This run uses the ASAP7 PDK with modified .lib files. The gates' delay, capacitance and power values were changed, so the results differ from those of the original ASAP7. The other PDK files (.lef, .gds, wire RC) are unchanged.

$ cat src/rtl/jtag_stream_fifo.sv
// jtag_stream_fifo: RX/TX byte FIFO pair between a JTAG UART core and a DMA
// engine. A short start-up sequencer holds the block idle for four cycles
// after reset release.
// Optional feature macro: JTAG_FIFO_LEVEL_EN adds the rx_level/tx_level ports.
//
// state   | meaning
// --------+-------------------------------------------------------------
// ST_INIT | start-up counter running, jtag_R=0, no traffic accepted
// ST_RUN  | operational, jtag_R=1, held until reset
module jtag_stream_fifo #(
  parameter int DEPTH = 16
) (
  input  logic                    Clk,
  input  logic                    Reset_n,
  input  logic [7:0]              rx_data,
  input  logic                    rx_valid,
  output logic                    rx_ready,
  output logic [7:0]              tx_data,
  output logic                    tx_valid,
  input  logic                    tx_ready,
  output logic [7:0]              jtag_Dout,
  input  logic [7:0]              jtag_Din,
  input  logic                    jtag_WE,
  input  logic                    jtag_Act,
  output logic                    jtag_R,
  output logic                    jtag_A,
`ifdef JTAG_FIFO_LEVEL_EN
  output logic [$clog2(DEPTH):0]  rx_level,
  output logic [$clog2(DEPTH):0]  tx_level,
`endif
  output logic                    tx_ovf
);

  localparam int AW = $clog2(DEPTH);
  localparam int CW = AW + 1;
  localparam logic [CW-1:0] FULL_CNT = CW'(DEPTH);

  typedef enum logic {
    ST_INIT = 1'b0,
    ST_RUN  = 1'b1
  } state_t;

  state_t       r_state;
  state_t       w_state_nxt;
  logic [1:0]   r_init_cnt;
  logic [1:0]   w_init_cnt_nxt;
  logic         w_run;

  logic [7:0]    r_rx_mem [DEPTH];
  logic [AW-1:0] r_rx_wr_ptr;
  logic [AW-1:0] r_rx_rd_ptr;
  logic [CW-1:0] r_rx_cnt;
  logic          w_rx_full;
  logic          w_rx_empty;
  logic          w_rx_push;
  logic          w_rx_pop;

  logic [7:0]    r_tx_mem [DEPTH];
  logic [AW-1:0] r_tx_wr_ptr;
  logic [AW-1:0] r_tx_rd_ptr;
  logic [CW-1:0] r_tx_cnt;
  logic          w_tx_full;
  logic          w_tx_empty;
  logic          w_tx_wr;
  logic          w_tx_push;
  logic          w_tx_pop;
  logic          r_tx_ovf;

  // Start-up sequencer state and counter registers.
  always_ff @(posedge Clk or negedge Reset_n) begin
    if (!Reset_n) begin
      r_state    <= ST_INIT;
      r_init_cnt <= 2'd0;
    end else begin
      r_state    <= w_state_nxt;
      r_init_cnt <= w_init_cnt_nxt;
    end
  end

  // Start-up next state: leave INIT on the fourth cycle after reset release.
  always_comb begin
    w_state_nxt    = r_state;
    w_init_cnt_nxt = r_init_cnt;
    w_run          = 1'b0;
    case (r_state)
      ST_INIT: begin
        if (r_init_cnt == 2'd3) begin
          w_state_nxt    = ST_RUN;
          w_init_cnt_nxt = 2'd0;
        end else begin
          w_init_cnt_nxt = r_init_cnt + 2'd1;
        end
      end
      ST_RUN: begin
        w_run = 1'b1;
      end
    endcase
  end

  assign jtag_R = w_run;

  assign w_rx_full  = (r_rx_cnt == FULL_CNT);
  assign w_rx_empty = (r_rx_cnt == '0);
  assign rx_ready   = w_run & ~w_rx_full;
  assign w_rx_push  = rx_valid & rx_ready;
  assign w_rx_pop   = w_run & jtag_Act & ~jtag_WE & ~w_rx_empty;
  assign jtag_Dout  = w_rx_empty ? 8'h00 : r_rx_mem[r_rx_rd_ptr];

  assign w_tx_full  = (r_tx_cnt == FULL_CNT);
  assign w_tx_empty = (r_tx_cnt == '0);
  assign w_tx_wr    = w_run & jtag_Act & jtag_WE;
  assign w_tx_push  = w_tx_wr & ~w_tx_full;
  assign tx_valid   = ~w_tx_empty;
  assign w_tx_pop   = tx_valid & tx_ready;
  assign tx_data    = w_tx_empty ? 8'h00 : r_tx_mem[r_tx_rd_ptr];
  assign tx_ovf     = r_tx_ovf;

  assign jtag_A = w_run & (jtag_WE ? ~w_tx_full : ~w_rx_empty);

`ifdef JTAG_FIFO_LEVEL_EN
  assign rx_level = r_rx_cnt;
  assign tx_level = r_tx_cnt;
`endif

  // RX storage write; contents are don't-care while the count says empty.
  always_ff @(posedge Clk) begin
    if (w_rx_push) begin
      r_rx_mem[r_rx_wr_ptr] <= rx_data;
    end
  end

  // RX pointers and occupancy; pointers wrap naturally at DEPTH.
  always_ff @(posedge Clk or negedge Reset_n) begin
    if (!Reset_n) begin
      r_rx_wr_ptr <= '0;
      r_rx_rd_ptr <= '0;
      r_rx_cnt    <= '0;
    end else begin
      if (w_rx_push) r_rx_wr_ptr <= r_rx_wr_ptr + AW'(1);
      if (w_rx_pop)  r_rx_rd_ptr <= r_rx_rd_ptr + AW'(1);
      case ({w_rx_push, w_rx_pop})
        2'b10:   r_rx_cnt <= r_rx_cnt + CW'(1);
        2'b01:   r_rx_cnt <= r_rx_cnt - CW'(1);
        default: r_rx_cnt <= r_rx_cnt;
      endcase
    end
  end

  // TX storage write from the DMA side.
  always_ff @(posedge Clk) begin
    if (w_tx_push) begin
      r_tx_mem[r_tx_wr_ptr] <= jtag_Din;
    end
  end

  // TX pointers, occupancy and the sticky overflow flag.
  always_ff @(posedge Clk or negedge Reset_n) begin
    if (!Reset_n) begin
      r_tx_wr_ptr <= '0;
      r_tx_rd_ptr <= '0;
      r_tx_cnt    <= '0;
      r_tx_ovf    <= 1'b0;
    end else begin
      if (w_tx_push) r_tx_wr_ptr <= r_tx_wr_ptr + AW'(1);
      if (w_tx_pop)  r_tx_rd_ptr <= r_tx_rd_ptr + AW'(1);
      case ({w_tx_push, w_tx_pop})
        2'b10:   r_tx_cnt <= r_tx_cnt + CW'(1);
        2'b01:   r_tx_cnt <= r_tx_cnt - CW'(1);
        default: r_tx_cnt <= r_tx_cnt;
      endcase
      if (w_tx_wr && w_tx_full) r_tx_ovf <= 1'b1;
    end
  end

endmodule

$ cat config.mk
export PLATFORM = asap7
export DESIGN_NAME = jtag_stream_fifo
export DESIGN_NICKNAME = d
export VERILOG_FILES = /design/src/rtl/jtag_stream_fifo.sv
export SDC_FILE = /design/constraint.sdc
export NUM_CORES = 1
export LEC_CHECK = 0
export BUFFER_PORTS_ARGS = -buffer_cell BUFx4_ASAP7_75t_R
export CAP_MARGIN = 20
export CORE_UTILIZATION = 56
export CORNER = TC
export CTS_CLUSTER_SIZE = 28
export DETAILED_ROUTE_END_ITERATION = 10
export GPL_ROUTABILITY_DRIVEN = 0
export HOLD_SLACK_MARGIN = 5.0
export PLACE_DENSITY = 0.86
export SLEW_MARGIN = 20
export SYNTH_ARGS = -nofsm -noshare
export SYNTH_HDL_FRONTEND = slang
export SYNTH_SLANG_ARGS = --single-unit
export TC_NLDM_LIB_FILES = /design/modified/asap7sc7p5t_AO_RVT_TT_nldm_211120.lib /design/modified/asap7sc7p5t_INVBUF_RVT_TT_nldm_220122.lib /design/modified/asap7sc7p5t_OA_RVT_TT_nldm_211120.lib /design/modified/asap7sc7p5t_SIMPLE_RVT_TT_nldm_211120.lib /design/modified/asap7sc7p5t_SEQ_RVT_TT_nldm_220123.lib
$ cat constraint.sdc
# times in ps, capacitances in fF
create_clock -name Clk -period 650 [get_ports Clk]
set_input_delay 32.5 -clock Clk [delete_from_list [all_inputs] [get_ports Clk]]
set_output_delay 32.5 -clock Clk [all_outputs]
set_load 5 [all_outputs]
$ cat asap7_excerpts/config.mk
# Some lines of asap7/config.mk
# The design's config.mk overrides what is set with ?=.
export DONT_USE_CELLS          = *x1p*_ASAP7* *xp*_ASAP7*
export DONT_USE_CELLS          += SDF* ICG*
export MIN_ROUTING_LAYER       ?= M2
export MIN_CLK_ROUTING_LAYER   ?= M4
export MAX_ROUTING_LAYER       ?= M7
$ cat asap7_excerpts/tech.lef
# Some lines of asap7/lef/asap7_tech_1x_201209.lef
LAYER M2
  TYPE ROUTING ;
  DIRECTION HORIZONTAL ;
  WIDTH 0.018 ;
  PITCH 0.045 0.036 ;
END M2
LAYER M3
  TYPE ROUTING ;
  DIRECTION VERTICAL ;
  PITCH 0.036 ;
  WIDTH 0.018 ;
END M3
LAYER M4
  TYPE ROUTING ;
  DIRECTION HORIZONTAL ;
  PITCH 0.048 ;
  WIDTH 0.024 ;
END M4
LAYER M5
  TYPE ROUTING ;
  DIRECTION VERTICAL ;
  PITCH 0.048 ;
  WIDTH 0.024 ;
END M5
LAYER M6
  TYPE ROUTING ;
  DIRECTION HORIZONTAL ;
  PITCH 0.064 ;
  WIDTH 0.032 ;
END M6
LAYER M7
  TYPE ROUTING ;
  DIRECTION VERTICAL ;
  PITCH 0.064 ;
  WIDTH 0.032 ;
  TYPE ROUTING ;
  DIRECTION VERTICAL ;
END M7
# Some lines of asap7/lef/asap7sc7p5t_28_R_1x_220121a.lef
SITE asap7sc7p5t
  CLASS CORE ;
  SIZE 0.054 BY 0.270 ;
END asap7sc7p5t
$ cat asap7_excerpts/setRC.tcl
# Some lines of asap7/setRC.tcl
# Resistance in kohm and capacitance in fF, per um of wire. Final timing uses extracted values instead.
set_layer_rc -layer M2 -resistance 4.62311E-02 -capacitance 1.84542E-01
set_layer_rc -layer M3 -resistance 3.63251E-02 -capacitance 1.53955E-01
set_layer_rc -layer M4 -resistance 2.03083E-02 -capacitance 1.89434E-01
set_layer_rc -layer M5 -resistance 1.93005E-02 -capacitance 1.71593E-01
set_layer_rc -layer M6 -resistance 1.18619E-02 -capacitance 1.76146E-01
set_layer_rc -layer M7 -resistance 1.25311E-02 -capacitance 1.47030E-01
set_wire_rc -signal -resistance 3.23151E-02 -capacitance 1.73323E-01
set_wire_rc -clock -resistance 5.13971E-02 -capacitance 1.44549E-01
$ cat asap7_excerpts/modified/cells.lib
/* modified .lib: these are not the original PDK's values */
/* An excerpt, not the whole library; the values are the modified ones that the flow read. Cells:
   for some kinds of gate, the type with the most instances after synthesis of run 1. It also covers
   part of the worst setup path after synthesis of run 1. Some of that path's arcs have their delay
   table, with only the index points near the path's slews and loads. Where several tables fit an
   arc's edges, the slowest sets its delay; tables that set no delay on this path are left out. The
   other tables are samples, cut to their first index points. All files have the units and
   conditions of the first. Other cells, attributes and tables are omitted. */
/* /design/modified/asap7sc7p5t_AO_RVT_TT_nldm_211120.lib (modified) */
library (asap7sc7p5t_AO_RVT_TT_nldm_211120) {
  delay_model : table_lookup;
  capacitive_load_unit (1,ff);
  leakage_power_unit : "1pW";
  time_unit : "1ps";
  voltage_unit : "1V";
  nom_voltage : 0.7;
  lu_table_template (delay_template_7x7_x1) {
    variable_1 : input_net_transition;
    variable_2 : total_output_net_capacitance;
  }
  cell (AO21x1_ASAP7_75t_R) {
    area : 0.08748;
    leakage_power () {
      value : 116.48;
    }
    pin (Y) {
      direction : output;
      function : "(A1 * A2) + (B)";
      max_capacitance : 46.08;
      timing () {
        related_pin : "B";
        timing_sense : positive_unate;
        timing_type : combinational;
        when : "(!A1 * A2)";
        cell_rise (delay_template_7x7_x1) {
          index_1 ("20, 40");
          index_2 ("0.72, 1.44");
          values ( \
            "24.9521, 29.1372", \
            "30.55, 34.8015" \
          );
        }
      }
    }
    pin (A1) {
      direction : input;
      capacitance : 0.628308;
    }
    pin (A2) {
      direction : input;
      capacitance : 0.644123;
    }
    pin (B) {
      direction : input;
      capacitance : 0.644933;
    }
  }
}
/* /design/modified/asap7sc7p5t_INVBUF_RVT_TT_nldm_220122.lib (modified) */
library (asap7sc7p5t_INVBUF_RVT_TT_nldm_211120) {
  lu_table_template (delay_template_7x7_x1) {
    variable_1 : input_net_transition;
    variable_2 : total_output_net_capacitance;
  }
  cell (BUFx2_ASAP7_75t_R) {
    area : 0.0729;
    leakage_power () {
      value : 162.347;
    }
    pin (Y) {
      direction : output;
      function : "A";
      max_capacitance : 92.16;
      timing () {
        related_pin : "A";
        timing_sense : positive_unate;
        timing_type : combinational;
        cell_rise (delay_template_7x7_x1) {
          index_1 ("5, 10");
          index_2 ("1.44, 2.88");
          values ( \
            "16.9677, 20.2898", \
            "18.7488, 22.0011" \
          );
        }
      }
    }
    pin (A) {
      direction : input;
      capacitance : 0.603735;
    }
  }
  cell (INVx1_ASAP7_75t_R) {
    area : 0.04374;
    leakage_power () {
      value : 60.879;
    }
    pin (Y) {
      direction : output;
      function : "!A";
      max_capacitance : 46.08;
      timing () {
        related_pin : "A";
        timing_sense : negative_unate;
        timing_type : combinational;
        cell_rise (delay_template_7x7_x1) {
          index_1 ("40, 80, 160, 320");
          index_2 ("0.72, 1.44, 2.88, 5.76");
          values ( \
            "22.2797, 29.392, 40.0953, 56.7459", \
            "29.939, 39.9351, 55.0118, 77.1338", \
            "40.5626, 54.3927, 75.3466, 106.175", \
            "55.1559, 73.9005, 102.608, 146.05" \
          );
        }
      }
    }
    pin (A) {
      direction : input;
      capacitance : 0.781109;
    }
  }
}
/* /design/modified/asap7sc7p5t_OA_RVT_TT_nldm_211120.lib (modified) */
library (asap7sc7p5t_OA_RVT_TT_nldm_211120) {
  lu_table_template (delay_template_7x7_x1) {
    variable_1 : input_net_transition;
    variable_2 : total_output_net_capacitance;
  }
  power_lut_template (power_template_7x7_x1) {
    variable_1 : input_transition_time;
    variable_2 : total_output_net_capacitance;
  }
  cell (OA21x2_ASAP7_75t_R) {
    area : 0.10206;
    leakage_power () {
      value : 234.725;
    }
    pin (Y) {
      direction : output;
      function : "(A1 * B) + (A2 * B)";
      max_capacitance : 92.16;
      timing () {
        related_pin : "A1";
        timing_sense : positive_unate;
        timing_type : combinational;
        cell_rise (delay_template_7x7_x1) {
          index_1 ("5, 10");
          index_2 ("1.44, 2.88");
          values ( \
            "20.1935, 23.7242", \
            "21.6495, 25.1778" \
          );
        }
      }
      internal_power () {
        related_pin : "B";
        when : "(!A1 * A2)";
        rise_power (power_template_7x7_x1) {
          index_1 ("5, 10");
          index_2 ("1.44, 2.88");
          values ( \
            "0.106412, 0.111554", \
            "0.104143, 0.109131" \
          );
        }
      }
    }
    pin (A1) {
      direction : input;
      capacitance : 0.726636;
    }
    pin (A2) {
      direction : input;
      capacitance : 0.766207;
    }
    pin (B) {
      direction : input;
      capacitance : 0.750177;
    }
  }
}
/* /design/modified/asap7sc7p5t_SIMPLE_RVT_TT_nldm_211120.lib (modified) */
library (asap7sc7p5t_SIMPLE_RVT_TT_nldm_211120) {
  lu_table_template (delay_template_7x7_x1) {
    variable_1 : input_net_transition;
    variable_2 : total_output_net_capacitance;
  }
  power_lut_template (power_template_7x7_x1) {
    variable_1 : input_transition_time;
    variable_2 : total_output_net_capacitance;
  }
  cell (AND2x2_ASAP7_75t_R) {
    area : 0.08748;
    leakage_power () {
      value : 248.645;
    }
    pin (Y) {
      direction : output;
      function : "(A * B)";
      max_capacitance : 92.16;
    }
    pin (A) {
      direction : input;
      capacitance : 0.584824;
    }
    pin (B) {
      direction : input;
      capacitance : 0.63685;
    }
  }
  cell (AND3x1_ASAP7_75t_R) {
    area : 0.08748;
    pin (Y) {
      direction : output;
      function : "(A * B * C)";
      max_capacitance : 46.08;
      timing () {
        related_pin : "A";
        timing_sense : positive_unate;
        timing_type : combinational;
        cell_rise (delay_template_7x7_x1) {
          index_1 ("10, 20, 40");
          index_2 ("0.72, 1.44");
          values ( \
            "33.8705, 39.4619", \
            "38.055, 43.4857", \
            "45.1695, 50.7632" \
          );
        }
      }
    }
    pin (A) {
      direction : input;
      capacitance : 0.713604;
    }
    pin (B) {
      direction : input;
      capacitance : 0.669148;
    }
    pin (C) {
      direction : input;
      capacitance : 0.668271;
    }
  }
  cell (FAx1_ASAP7_75t_R) {
    area : 0.20412;
    leakage_power () {
      value : 324.649;
    }
    pin (CON) {
      direction : output;
      function : "(!A * !B) + (!A * !CI) + (!B * !CI)";
      max_capacitance : 46.08;
      timing () {
        related_pin : "CI";
        timing_sense : negative_unate;
        timing_type : combinational;
        when : "(A * !B)";
        cell_fall (delay_template_7x7_x1) {
          index_1 ("20, 40, 80, 160");
          index_2 ("0.72, 1.44, 2.88");
          values ( \
            "27.3837, 33.6387, 45.9506", \
            "35.4403, 43.0344, 55.3375", \
            "46.2936, 56.1852, 72.5777", \
            "59.9154, 73.4763, 95.0994" \
          );
        }
      }
    }
    pin (SN) {
      direction : output;
      function : "(A * B * !CI) + (A * !B * CI) + (!A * B * CI) + (!A * !B * !CI)";
      max_capacitance : 46.08;
    }
    pin (A) {
      direction : input;
      capacitance : 2.7039;
    }
    pin (B) {
      direction : input;
      capacitance : 2.95513;
    }
    pin (CI) {
      direction : input;
      capacitance : 2.2118;
    }
  }
  cell (NAND2x1_ASAP7_75t_R) {
    area : 0.08748;
    leakage_power () {
      value : 109.483;
    }
    pin (Y) {
      direction : output;
      function : "(!A) + (!B)";
      max_capacitance : 46.08;
      timing () {
        related_pin : "A";
        timing_sense : negative_unate;
        timing_type : combinational;
        cell_rise (delay_template_7x7_x1) {
          index_1 ("5, 10");
          index_2 ("0.72, 1.44");
          values ( \
            "11.7261, 15.0757", \
            "13.6645, 17.124" \
          );
        }
      }
      internal_power () {
        related_pin : "B";
        rise_power (power_template_7x7_x1) {
          index_1 ("5, 10, 20");
          index_2 ("0.72, 1.44");
          values ( \
            "0.158994, 0.165319", \
            "0.152739, 0.157694", \
            "0.146551, 0.150322" \
          );
        }
      }
    }
    pin (A) {
      direction : input;
      capacitance : 1.29714;
    }
    pin (B) {
      direction : input;
      capacitance : 1.29733;
    }
  }
  cell (NOR2x1_ASAP7_75t_R) {
    area : 0.08748;
    leakage_power () {
      value : 109.964;
    }
    pin (Y) {
      direction : output;
      function : "(!A * !B)";
      max_capacitance : 46.08;
      timing () {
        related_pin : "B";
        timing_sense : negative_unate;
        timing_type : combinational;
        cell_rise (delay_template_7x7_x1) {
          index_1 ("40, 80, 160, 320");
          index_2 ("5.76, 11.52");
          values ( \
            "65.877, 103.336", \
            "86.6209, 126.155", \
            "113.703, 166.683", \
            "148.957, 220.595" \
          );
        }
      }
    }
    pin (A) {
      direction : input;
      capacitance : 1.16158;
    }
    pin (B) {
      direction : input;
      capacitance : 1.17993;
    }
  }
  cell (OR3x1_ASAP7_75t_R) {
    area : 0.08748;
    leakage_power () {
      value : 115.58;
    }
    pin (Y) {
      direction : output;
      function : "(A) + (B) + (C)";
      max_capacitance : 46.08;
      timing () {
        related_pin : "A";
        timing_sense : positive_unate;
        timing_type : combinational;
        cell_rise (delay_template_7x7_x1) {
          index_1 ("5, 10, 20");
          index_2 ("0.72, 1.44");
          values ( \
            "14.6352, 18.0015", \
            "16.4784, 19.8384", \
            "19.6409, 23.009" \
          );
        }
      }
    }
    pin (A) {
      direction : input;
      capacitance : 0.792622;
    }
    pin (B) {
      direction : input;
      capacitance : 0.741103;
    }
    pin (C) {
      direction : input;
      capacitance : 0.741486;
    }
  }
  cell (TIEHIx1_ASAP7_75t_R) {
    area : 0.04374;
    leakage_power () {
      value : 0.745308;
    }
    pin (H) {
      direction : output;
      function : "1";
    }
  }
  cell (XNOR2x2_ASAP7_75t_R) {
    area : 0.16038;
    leakage_power () {
      value : 328.786;
    }
    pin (Y) {
      direction : output;
      function : "(A * B) + (!A * !B)";
      max_capacitance : 92.16;
      timing () {
        related_pin : "B";
        timing_sense : positive_unate;
        timing_type : combinational;
        when : "A";
        cell_rise (delay_template_7x7_x1) {
          index_1 ("20, 40, 80");
          index_2 ("1.44, 2.88");
          values ( \
            "41.8358, 47.6114", \
            "50.849, 56.7045", \
            "63.3616, 69.3333" \
          );
        }
      }
    }
    pin (A) {
      direction : input;
      capacitance : 1.33254;
    }
    pin (B) {
      direction : input;
      capacitance : 1.28828;
    }
  }
}
/* /design/modified/asap7sc7p5t_SEQ_RVT_TT_nldm_220123.lib (modified) */
library (asap7sc7p5t_SEQ_RVT_TT_nldm_220123) {
  lu_table_template (delay_template_7x7) {
    variable_1 : input_net_transition;
    variable_2 : total_output_net_capacitance;
  }
  power_lut_template (passive_power_template_7x1) {
    variable_1 : input_transition_time;
  }
  cell (DFFASRHQNx1_ASAP7_75t_R) {
    area : 0.37908;
    pin (QN) {
      direction : output;
      function : "IQN";
      max_capacitance : 46.08;
      timing () {
        related_pin : "CLK";
        timing_sense : non_unate;
        timing_type : rising_edge;
        cell_rise (delay_template_7x7) {
          index_1 ("5, 10");
          index_2 ("2.88, 5.76, 11.52");
          values ( \
            "77.3519, 94.1394, 123.031", \
            "79.4092, 96.1977, 125.089" \
          );
        }
      }
    }
    pin (CLK) {
      direction : input;
      capacitance : 0.481415;
    }
    pin (D) {
      direction : input;
      capacitance : 0.584146;
    }
    pin (RESETN) {
      direction : input;
      capacitance : 0.769382;
    }
    pin (SETN) {
      direction : input;
      capacitance : 1.12263;
    }
    ff (IQN,IQNN) {
      clear : "!SETN";
      clocked_on : "CLK";
      next_state : "!D";
      preset : "!RESETN";
    }
  }
  cell (DFFHQNx1_ASAP7_75t_R) {
    area : 0.2916;
    leakage_power () {
      value : 232.034;
    }
    pin (QN) {
      direction : output;
      function : "IQN";
      max_capacitance : 46.08;
    }
    pin (CLK) {
      direction : input;
      capacitance : 0.493725;
      internal_power () {
        when : "(!D * !QN)";
        fall_power (passive_power_template_7x1) {
          index_1 ("5, 10, 20");
          values ( \
            "0.28118, 0.279498, 0.276608" \
          );
        }
      }
    }
    pin (D) {
      direction : input;
      capacitance : 0.581175;
    }
    ff (IQN,IQNN) {
      clocked_on : "CLK";
      next_state : "!D";
    }
  }
}
# results with the modified .lib
# After elaboration in Yosys (flattened, before gate mapping)
# Memories as Yosys holds them, arrays and structs flattened.
# Cells that the tools add are included.
# totals
register_bits,30
n_memories,2
output_inout_bits,21
mem_bits_rw,256
inputBits,22
word_cells,59
latchBits,0
romBits,0
# op_classes
mul,0
n_reduce_logical,5
n_div,0
add_sub_neg,9
eq_ne,7
n_lt_le_gt_ge,0
n_shift,0
n_bitwise,14
muxes,13
# mem_list
name,depth,word_bits,read_ports,rd_clocked_by_memory_dff,write_ports,line_no,text
r_rx_mem,16,8,1,0,1,49,logic [7:0] r_rx_mem [DEPTH];
r_tx_mem,16,8,1,0,1,58,logic [7:0] r_tx_mem [DEPTH];
# op_table
cell,n
5-bit case mux with 2 select lines,2
4-bit by 1-bit adder with 4-bit output (second input constant),4
8-bit 2-to-1 mux,2
5-bit by 1-bit adder with 5-bit output (second input constant),2
5-bit equality test (second input constant),2
5-bit zero test,2
5-bit by 1-bit subtractor with 5-bit output (second input constant),2
1-bit bitwise AND,9
1-bit 2-to-1 mux,8
2-bit equality test (second input constant),3
1-bit NOT,5
2-bit by 1-bit equality test with 1-bit output (second input constant),2
2-bit nonzero test,2
2-bit by 1-bit adder with 2-bit output (second input constant),1
2-bit 2-to-1 mux,1
1-bit logical AND,1

# Longest topological paths before layout
# Gate-level depths: netlist of run 1.
# depth
ltp_word,6
depth_mapped,11

# Least setup slack after synthesis of run 1
# Ideal clock, no wire load.
# synth_timing
path_kind,register to register
start,register r_rx_cnt[3]
end,register r_rx_cnt[3]
setup_time_ps,28.5
period_less_slack_ps,710.0
path_stages_with_launch,11
path_buffers,0
arrival_ps,681.4
slack_ps,-60.0
required_ps,621.5
cell_sequence,DFFASRHQNx1 -> AND4x2 -> AOI211x1 -> NOR2x1 -> FAx1 -> INVx1 -> FAx1 -> INVx1 -> AND3x1 -> AO21x1 -> XNOR2x2
# synth_between
elab_chain_cells,6
elab_cells_between_ends,13
classes_between,add/sub: 2; eq/ne: 3; mux: 1; bitwise: 5; reduce/logical: 2
# synth_lines
element,line_no,text
"start, declared",52,logic [CW-1:0] r_rx_cnt;
"start signal, assigned",142,2'b10: r_rx_cnt <= r_rx_cnt + CW'(1);
"start signal, assigned",143,2'b01: r_rx_cnt <= r_rx_cnt - CW'(1);
"start signal, assigned",144,default: r_rx_cnt <= r_rx_cnt;
5-bit equality test,102,assign w_rx_full = (r_rx_cnt == FULL_CNT);
1-bit NOT,104,assign rx_ready = w_run & ~w_rx_full;
1-bit bitwise AND,104,
1-bit bitwise AND,105,assign w_rx_push = rx_valid & rx_ready;
2-bit by 1-bit equality test with 1-bit output / 2-bit equality test (equally long branches),141,"case ({w_rx_push, w_rx_pop})"
5-bit case mux with 2 select lines / 2-bit nonzero test (equally long branches),-,
# Parallel ways exist; a longest one is shown, timed or not.
# A chain may end at the register's enable or synchronous reset.

# Final worst setup path of run 1
# Ends and elaborated chain as after synthesis.

# The excerpt's cells in the synthesized netlist of run 1
# synth_cells_by_type
cell_type,n,total_area_um2
NAND2x1,340,29.743
DFFHQNx1,256,74.650
OA21x2,218,22.249
BUFx2,140,10.206
INVx1,134,5.861
AO21x1,59,5.161
OR3x1,47,4.112
AND2x2,40,3.499
DFFASRHQNx1,30,11.372
NOR2x1,21,1.837
XNOR2x2,18,2.887
AND3x1,11,0.962
FAx1,4,0.816
TIEHIx1,1,0.044
types not in the excerpt (19),255,29.758
all cells,1574,203.158

# Slew, load and delay along the worst setup path after synthesis of run 1
# Ideal clock, no wire load.
# synth_launch
path_kind,register to register
launch_clk_at_ps,0.0
# synth_arcs
cell_type,pins,edge_in_out,input_slew_ps,fanout,load_cap_fF,cell_delay_ps,out_arrival_ps
DFFASRHQNx1,CLK -> QN,rise -> rise,0.0,5,3.90,81.3,81.3
AND4x2,D -> Y,rise -> rise,56.9,4,3.90,73.7,155.0
AOI211x1,A2 -> Y,rise -> fall,41.4,9,7.74,90.6,245.6
NOR2x1,B -> Y,fall -> rise,145.0,4,6.23,112.7,358.3
FAx1,CI -> CON,rise -> fall,145.1,3,2.11,79.9,438.1
INVx1,A -> Y,fall -> rise,96.9,1,2.21,51.7,489.8
FAx1,CI -> CON,rise -> fall,60.4,2,1.40,49.3,539.1
INVx1,A -> Y,fall -> rise,82.9,1,0.71,30.2,569.3
AND3x1,A -> Y,rise -> rise,35.3,1,0.64,42.9,612.2
AO21x1,B -> Y,rise -> rise,21.3,1,1.29,28.6,640.8
XNOR2x2,B -> Y,rise -> rise,24.9,1,0.58,40.6,681.4
# synth_path_end
arrival_ps,681.4
required_ps,621.5
slack_ps,-60.0

# results with the modified .lib
==> results.toml, run 1 <==
[sta]
timing.final.crit_period_ps = 635
finalHoldViolations = 0
setup_viol_count_final = 0
post-route-period-util_pct = 97.7
relSlewSlack_pct = 27.6
slew_violations = 0
hold_ws_ps = 15.2
transition_time_at_the_pin_with_the_least_slew_margin_ps = 232
fmaxAchievable_mhz = 1570
finalSetupTns_ps = 0
worst_clock_skew_ps = 7.33

[die]
num_rows = 70
fp.dieArea_um2 = 443
die-width_um = 21.0
dieHeight_um = 21.0
initial_utilization_pct = 56.6
core_region_area_um2 = 359
ioPinCount = 43

[placed_design]
io_buffers = 42
placedCellCount = 1661
hpwl_after_detailed_placement_mm = 2.43

[power_and_ir_drop]
static-leakage-power_nw = 203
ir_drop_v = 0.00329
p_per_area_mw_per_mm2 = 10900

[logic_synthesis]
synth.distinct_cells = 33
yosys.area.top_type_share_pct = 36.7
synthArstFlopShare_pct = 10.5
synth_sequential_area_ratio_pct = 42.3
synth_warnings = 1
syn_inst = 1574
ys_ff_latch = 286
synth.cell_area_um2 = 203
syn_area_per_cell_um2 = 0.129
yosys.area.top_type = "DFFHQNx1_ASAP7_75t_R"
synth_flop_cell = "DFFHQNx1_ASAP7_75t_R"
netlist_top_cells_area = "DFFHQNx1_ASAP7_75t_R, NAND2x1_ASAP7_75t_R, OA21x2_ASAP7_75t_R, DFFASRHQNx1_ASAP7_75t_R, OA211x2_ASAP7_75t_R"

[critical_path]
cp-end-kind = "flip-flop"
rr_worst_depth = 10
worstPathCellList = "AND4x2, AOI211x1, NOR2x2, FAx1, INVx1, FAx1, INVx1, AND3x1, AO21x1, XNOR2x2"
critPathTopFamily = "simple AND/OR/NAND/NOR gates"
cp_num_cells = 10
timing.critical_path.arrival_ps = 712
worst_r2r_startpoint = "r_rx_cnt[3]$_DFFE_PN0P_"
crit_path_max_incr_delay_ps = 94
worst_path_max_delay_cell = "DFFASRHQNx1_ASAP7_75t_R"
worst_setup_path_startpoint = "r_rx_cnt[3]$_DFFE_PN0P_"
ws_path_type = "flip-flop to flip-flop"
cp.required_ps = 727
reg2reg_setup_slack_ps = 15
timing.critical_path.from_type = "flip-flop"
worstPathMaxFanout = 5
crit_buf_inv = 2
reg2reg_to = "r_rx_cnt[3]$_DFFE_PN0P_"

[detailed_routing]
route.detailed.wl_per_inst_um = 2.28
via_density = 7.73
ant_nets = 0
first_pass_iters = 4
drt_wl_total_mm = 4.03
dr.first_iter.drc_count = 274
route.m3.wl_mm = 2.12
route.detailed.drc = 0
num_vias = 13650
route.m4.wl_um = 443
m2_length_mm = 1.36

[cts]
cts_resized = 0
numCtsBuffers = 34
clk_transition_reported_paths_ps = 16
cts.sink_count = 286
clk_root_buffer_cell = "BUFx4_ASAP7_75t_R"
clkLatencyLatePin_ps = 97
tritoncts_clock_tree = "done"
clockBufferDepth = 3
maximum_level_of_the_cts_h_tree = 2

[grt]
grt.total_usage_pct = 11.1
grt.overflow.total = 0
first_global_vias = 12518
largest_net_degree_at_the_start_of_global_routing = 101
grt_first_pass_wirelength_mm = 6.30

[flow_run]
max_cap_viol_count = 0

[final_layout]
most-common-layout-cells = "NAND2x1_ASAP7_75t_R, DFFHQNx1_ASAP7_75t_R, OA21x2_ASAP7_75t_R"
layout-drive-gt1-share_pct = 33.9
antennaDiodeCount = 0
fillCellCount = 1683
layout.cells.most_common = "NAND2x1_ASAP7_75t_R"
final_cells = 1766
net_total_in_the_final_layout = 1630
synth_to_layout_area_growth_pct = 6.27

[run_status]
status = "finished clean"

[hold_path]
whs_path_depth = 4
hold_path.startpoint = "jtag_WE"
hold_path_end = "tx_ovf$_DFFE_PN0P_"
worst_hold_path_type = "primary input to flip-flop"
-- metal layers --
metal	up-vias	part of all wire, %	global-route usage, %
M1	5242	-	-
M2	7490	34	24.5
M3	827	52	24.3
M4	91	11	2.46
M5	0	2.7	2.45
M6	0	0	0
M7	-	0	0
-- tightest hold or removal path: stages --
cell and delay (ps):
BUFx4_ASAP7_75t_R 26, AND3x1_ASAP7_75t_R 26, BUFx2_ASAP7_75t_R 18, AO21x1_ASAP7_75t_R 26
-- area by class of cell --
cell class	instances	area, µm²	area share, %
clock buffers	51	7.79	3.61
clock inverters	7	0.481	0.223
inverters	134	5.89	2.73
multi-input cells	1005	100	46.5
flip-flops and latches	286	86.0	39.8
well taps	140	4.08	1.89
tie cells	30	1.31	0.608
repair buffers	113	10.0	4.63
-- metrics by stage --
step / setup slack (ps) / area [µm²] / utilization [%] / power [mW]
3_5_place_dp: 5.32 / 204 / 56.8 / 1.95
2_1_floorplan: -17.0 / 204 / - / 1.78
3_3_place_gp: 24.9 / 204 / 56.8 / 1.93
4_1_cts: 0.793 / 216 / 60.1 / 2.34
6_report: 14.7 / 216 / 60.1 / 2.35
5_1_grt: -1.46 / 216 / 60.1 / 2.44
-- registers in the layout, summed over array words and instances, names as in the netlist --
signal	count
r_rx_mem	128
r_tx_mem	128
r_rx_cnt	5
r_tx_cnt	5
r_rx_rd_ptr	4
r_rx_wr_ptr	4
r_tx_rd_ptr	4
r_tx_wr_ptr	4
r_init_cnt	2
r_state	1
tx_ovf	1
-- cell families after synthesis --
family	after synthesis	share of synthesized area (%)
AO/OA/AOI/OAI	478	25.2
AND/OR/NAND/NOR	502	22.1
adder cells (fa/ha/maj)	4	0.402
flip-flops	286	42.3
XOR/XNOR	21	1.66
other	1	0.0215
buffers and inverters	282	8.28
-- synthesized netlist by cell type, types with 3 or more instances --
cell type	count
AND3x1_ASAP7_75t_R	11
AO21x1_ASAP7_75t_R	59
BUFx3_ASAP7_75t_R	7
OR4x1_ASAP7_75t_R	13
DFFHQNx1_ASAP7_75t_R	256
OA211x2_ASAP7_75t_R	91
NOR2x1_ASAP7_75t_R	21
OR3x1_ASAP7_75t_R	47
INVx1_ASAP7_75t_R	134
OR2x2_ASAP7_75t_R	5
DFFASRHQNx1_ASAP7_75t_R	30
OA21x2_ASAP7_75t_R	218
FAx1_ASAP7_75t_R	4
AND4x1_ASAP7_75t_R	6
OAI21x1_ASAP7_75t_R	85
XOR2x2_ASAP7_75t_R	3
AND5x1_ASAP7_75t_R	3
BUFx2_ASAP7_75t_R	140
AOI22x1_ASAP7_75t_R	3
OR5x1_ASAP7_75t_R	14
NAND2x1_ASAP7_75t_R	340
XNOR2x2_ASAP7_75t_R	18
AND2x2_ASAP7_75t_R	40
AO32x1_ASAP7_75t_R	16
-- how the worst max path moves through the flow --
| stage | end | slack (ps) |
|---|---|---|
| floorplan | r_rx_cnt[3]$_DFFE_PN0P_ | -17 |
| global placement | r_tx_cnt[3]$_DFFE_PN0P_ | 25 |
| detailed placement | r_tx_cnt[3]$_DFFE_PN0P_ | 5 |
| CTS | r_tx_cnt[3]$_DFFE_PN0P_ | 0.8 |
| global route | r_tx_cnt[3]$_DFFE_PN0P_ | -1 |
| finish | r_rx_cnt[3]$_DFFE_PN0P_ | 15 |
-- power breakdown --
| part | total, mW | internal (mW) | switching (mW) |
|---|---|---|---|
| Sequential | 0.741 | 0.481 | 0.260 |
| Combinational | 1.22 | 0.495 | 0.729 |
| Clock | 0.387 | 0.191 | 0.196 |
| Total | 2.35 | 1.17 | 1.18 |
-- timing repair --
| action | 4_1_cts | 5_1_grt |
|---|---|---|
| hold endpoints to repair | 287 | 0 |
| setup buffers | 0 | 1 |
| hold buffers | 46 | 0 |
| endpoints found under the setup margin | 0 | 2 |
Power figures use the tool's default switching activity.
==> run 2: changes to the inputs <==
--- a/config.mk
+++ b/config.mk
@@ -13,8 +13,8 @@
 export DETAILED_ROUTE_END_ITERATION = 10
 export GPL_ROUTABILITY_DRIVEN = 0
 export HOLD_SLACK_MARGIN = 5.0
-export PLACE_DENSITY = 0.86
-export SLEW_MARGIN = 20
+export PLACE_DENSITY = 0.88
+export SLEW_MARGIN = 0
 export SYNTH_ARGS = -nofsm -noshare
 export SYNTH_HDL_FRONTEND = slang
 export SYNTH_SLANG_ARGS = --single-unit
# results with the modified .lib
==> run 2 against run 1 <==
Effect of this change: the flow now finishes with violations (slew limit, setup timing); final cell count increased by 0.11%; clock power decreased by 3%; global-route usage is 0.77 points lower; hold slack lost 0.45 ps; die area unchanged; maximum frequency down 11%; clock-buffer cell count is 8 lower; flip-flop and latch count did not move; via count is 1.0% lower; final area is essentially flat; combinational power about the same; power decreased by 0.30%; critical path type is now flip-flop to output pin; largest cell class unchanged; largest power group unchanged.
==> results.toml, run 2 (synthesis results as in run 1) <==
[run_status]
status = "finished, violations left"
violations = "slew limit, setup timing"

[power_and_ir_drop]
share_seq_of_total_power_pct = 31.5
power.switching_fraction_pct = 50.3
ir_drop_v = 0.00489
power.net_switching_mw = 1.18
cell_int_power_mw = 1.17
static-leakage-power_nw = 203
p_per_area_mw_per_mm2 = 10900
power.share.clock_pct = 16.0
combinational_cell_fraction_of_total_power_pct = 52.5

[die]
core_region_area_um2 = 359
fp.dieArea_um2 = 443
die-width_um = 21.0
ioPinCount = 43
initial_utilization_pct = 56.6
dieHeight_um = 21.0
num_rows = 70

[critical_path]
worstPathMaxFanout = 132
cp-end-kind = "output pin"
ws_path_type = "flip-flop to output pin"
crit_path_max_incr_delay_ps = 126
timing.critical_path.arrival_ps = 682
timing.critical_path.from_type = "flip-flop"
worst_path_max_delay_cell = "OA211x2_ASAP7_75t_R"
crit_buf_inv = 2
cp.required_ps = 618
critPathTopFamily = "compound AO/OA/AOI/OAI gates"
worstPathCellList = "BUFx10, OA211x2, OR3x1, OA21x2, AO32x1, BUFx4"

[sta]
worst_clock_skew_ps = 10.5
rsz_0062_raised_after_global_routing = "no"
final_critical_path_setup_slack_ps = -64.2
post-route-period-util_pct = 110
transition_time_at_the_pin_with_the_least_slew_margin_ps = 637
relSlewSlack_pct = -99.0
finalHoldViolations = 0
fmaxAchievable_mhz = 1400
timing.final.crit_period_ps = 714
slew_violations = 115
setup_viol_count_final = 8
finalSetupTns_ps = -447

[detailed_routing]
drt_wl_total_mm = 3.80
num_vias = 13510
route.detailed.drc = 0
first_pass_iters = 5
route.detailed.wl_per_inst_um = 2.15
dr.first_iter.drc_count = 287
ant_nets = 0
via_density = 7.64

[final_layout]
final_cells = 1768
final_core_utilization_pct = 60.1
reg_top3 = "r_rx_mem x128, r_tx_mem x128"
net_total_in_the_final_layout = 1630
layout-drive-gt1-share_pct = 34.0
most-common-layout-cells = "NAND2x1_ASAP7_75t_R, DFFHQNx1_ASAP7_75t_R, OA21x2_ASAP7_75t_R"
antennaDiodeCount = 0
final_design_area_no_fill_um2 = 216
synth_to_layout_area_growth_pct = 6.25
layout.cells.most_common = "NAND2x1_ASAP7_75t_R"

[cts]
clkLatencyLatePin_ps = 108
cts_resized = 0
cts.sink_count = 286
clk_root_buffer_cell = "BUFx4_ASAP7_75t_R"
clk_transition_reported_paths_ps = 18
numCtsBuffers = 30
maximum_level_of_the_cts_h_tree = 1
clockBufferDepth = 3
tritoncts_clock_tree = "done"

[grt]
grt_first_pass_wirelength_mm = 6.00
grt.overflow.total = 0
grt.total_usage_pct = 10.3
first_global_vias = 12163
largest_net_degree_at_the_start_of_global_routing = 133

[flow_run]
max_cap_viol_count = 0

[hold_path]
worst_hold_path_type = "primary input to flip-flop"

[placed_design]
placedCellCount = 1662
io_buffers = 42
placed_area_um2 = 204
hpwl_after_detailed_placement_mm = 2.35
## run 2: cell count changes in the layout (fill, tap and decap cells not counted), moves of 2 or more
cell,change
BUFx2_ASAP7_75t_R,-2
BUFx3_ASAP7_75t_R,+2
BUFx4_ASAP7_75t_R,-2
BUFx6f_ASAP7_75t_R,-2
INVx2_ASAP7_75t_R,+6
## run 2: timing repair
action | 4_1_cts | 5_1_grt
endpoints found under the hold margin | 287 | 3
setup buffers | 0 | 1
setup endpoints to repair | 0 | 1
hold buffers | 48 | 1
## run 2: through the flow
stage          power [mW]  hold WS (ps)  setup WS [ps]
2_1_floorplan        1.78          7.32          -17.0
3_3_place_gp         1.93          44.0           27.6
3_5_place_dp         1.95          44.6           6.36
4_1_cts              2.33          5.24           4.51
5_1_grt              2.42          9.18           2.13
6_report             2.34          14.7          -64.2
## run 2: metal layers
metal / routed length [µm] / GRT usage, % / vias to the layer above
M1: - / - / 5243
M2: 1320 / 23.2 / 7461
M3: 2000 / 22.9 / 735
M4: 405 / 2.12 / 71
M5: 74 / 1.65 / 0
M6: 0 / 0 / 0
M7: 0 / 0 / -
## run 2: final timing paths
check / cells past startpoint / start / slack [ps] / endpoint
min in group asynchronous: 6 / Reset_n / 20 / r_init_cnt[0]$_DFFE_PN0N_
setup reg to reg: 10 / r_tx_cnt[2]$_DFFE_PN0P_ / 24 / r_tx_cnt[3]$_DFFE_PN0P_
hold / removal: 4 / jtag_Din[5] / 15 / r_tx_mem[9][5]$_DFFE_PP_
setup / recovery: 6 / r_rx_rd_ptr[0]$_DFFE_PN0P_ / -64 / jtag_Dout[3]
hold reg to reg: 1 / r_rx_mem[3][0]$_DFFE_PP_ / 63 / r_rx_mem[3][0]$_DFFE_PP_
max in group asynchronous: 6 / Reset_n / 586 / r_rx_wr_ptr[2]$_DFFE_PN0P_
## run 2: power by group through the flow
stage               combinational (mW)  clock, mW  sequential, mW
CTS                               1.21      0.376           0.739
global route                      1.27      0.392           0.753
global placement                  1.19          0           0.741
floorplan                         1.07          0           0.711
detailed placement                1.20          0           0.746
finish                            1.23      0.374           0.739
## run 2: area by class of cell
type / instances / area (µm²)
clock buffers: 43 / 7.10
multi-input cells: 1005 / 100
flip-flops and latches: 286 / 86.0
tie cells: 30 / 1.31
repair buffers: 117 / 10.3
clock inverters: 13 / 0.816
inverters: 134 / 5.89
well taps: 140 / 4.08
fillers: 1711 / 143
## run 2: worst reg2reg max path, delay by kind of cell, from the launching register on
kind,cells,stage delay [ps]
compound gates,2,57
xor+xnor,1,58
fa+ha+maj,2,124
buf+inv,3,140
flops,1,95
simple gates,2,144
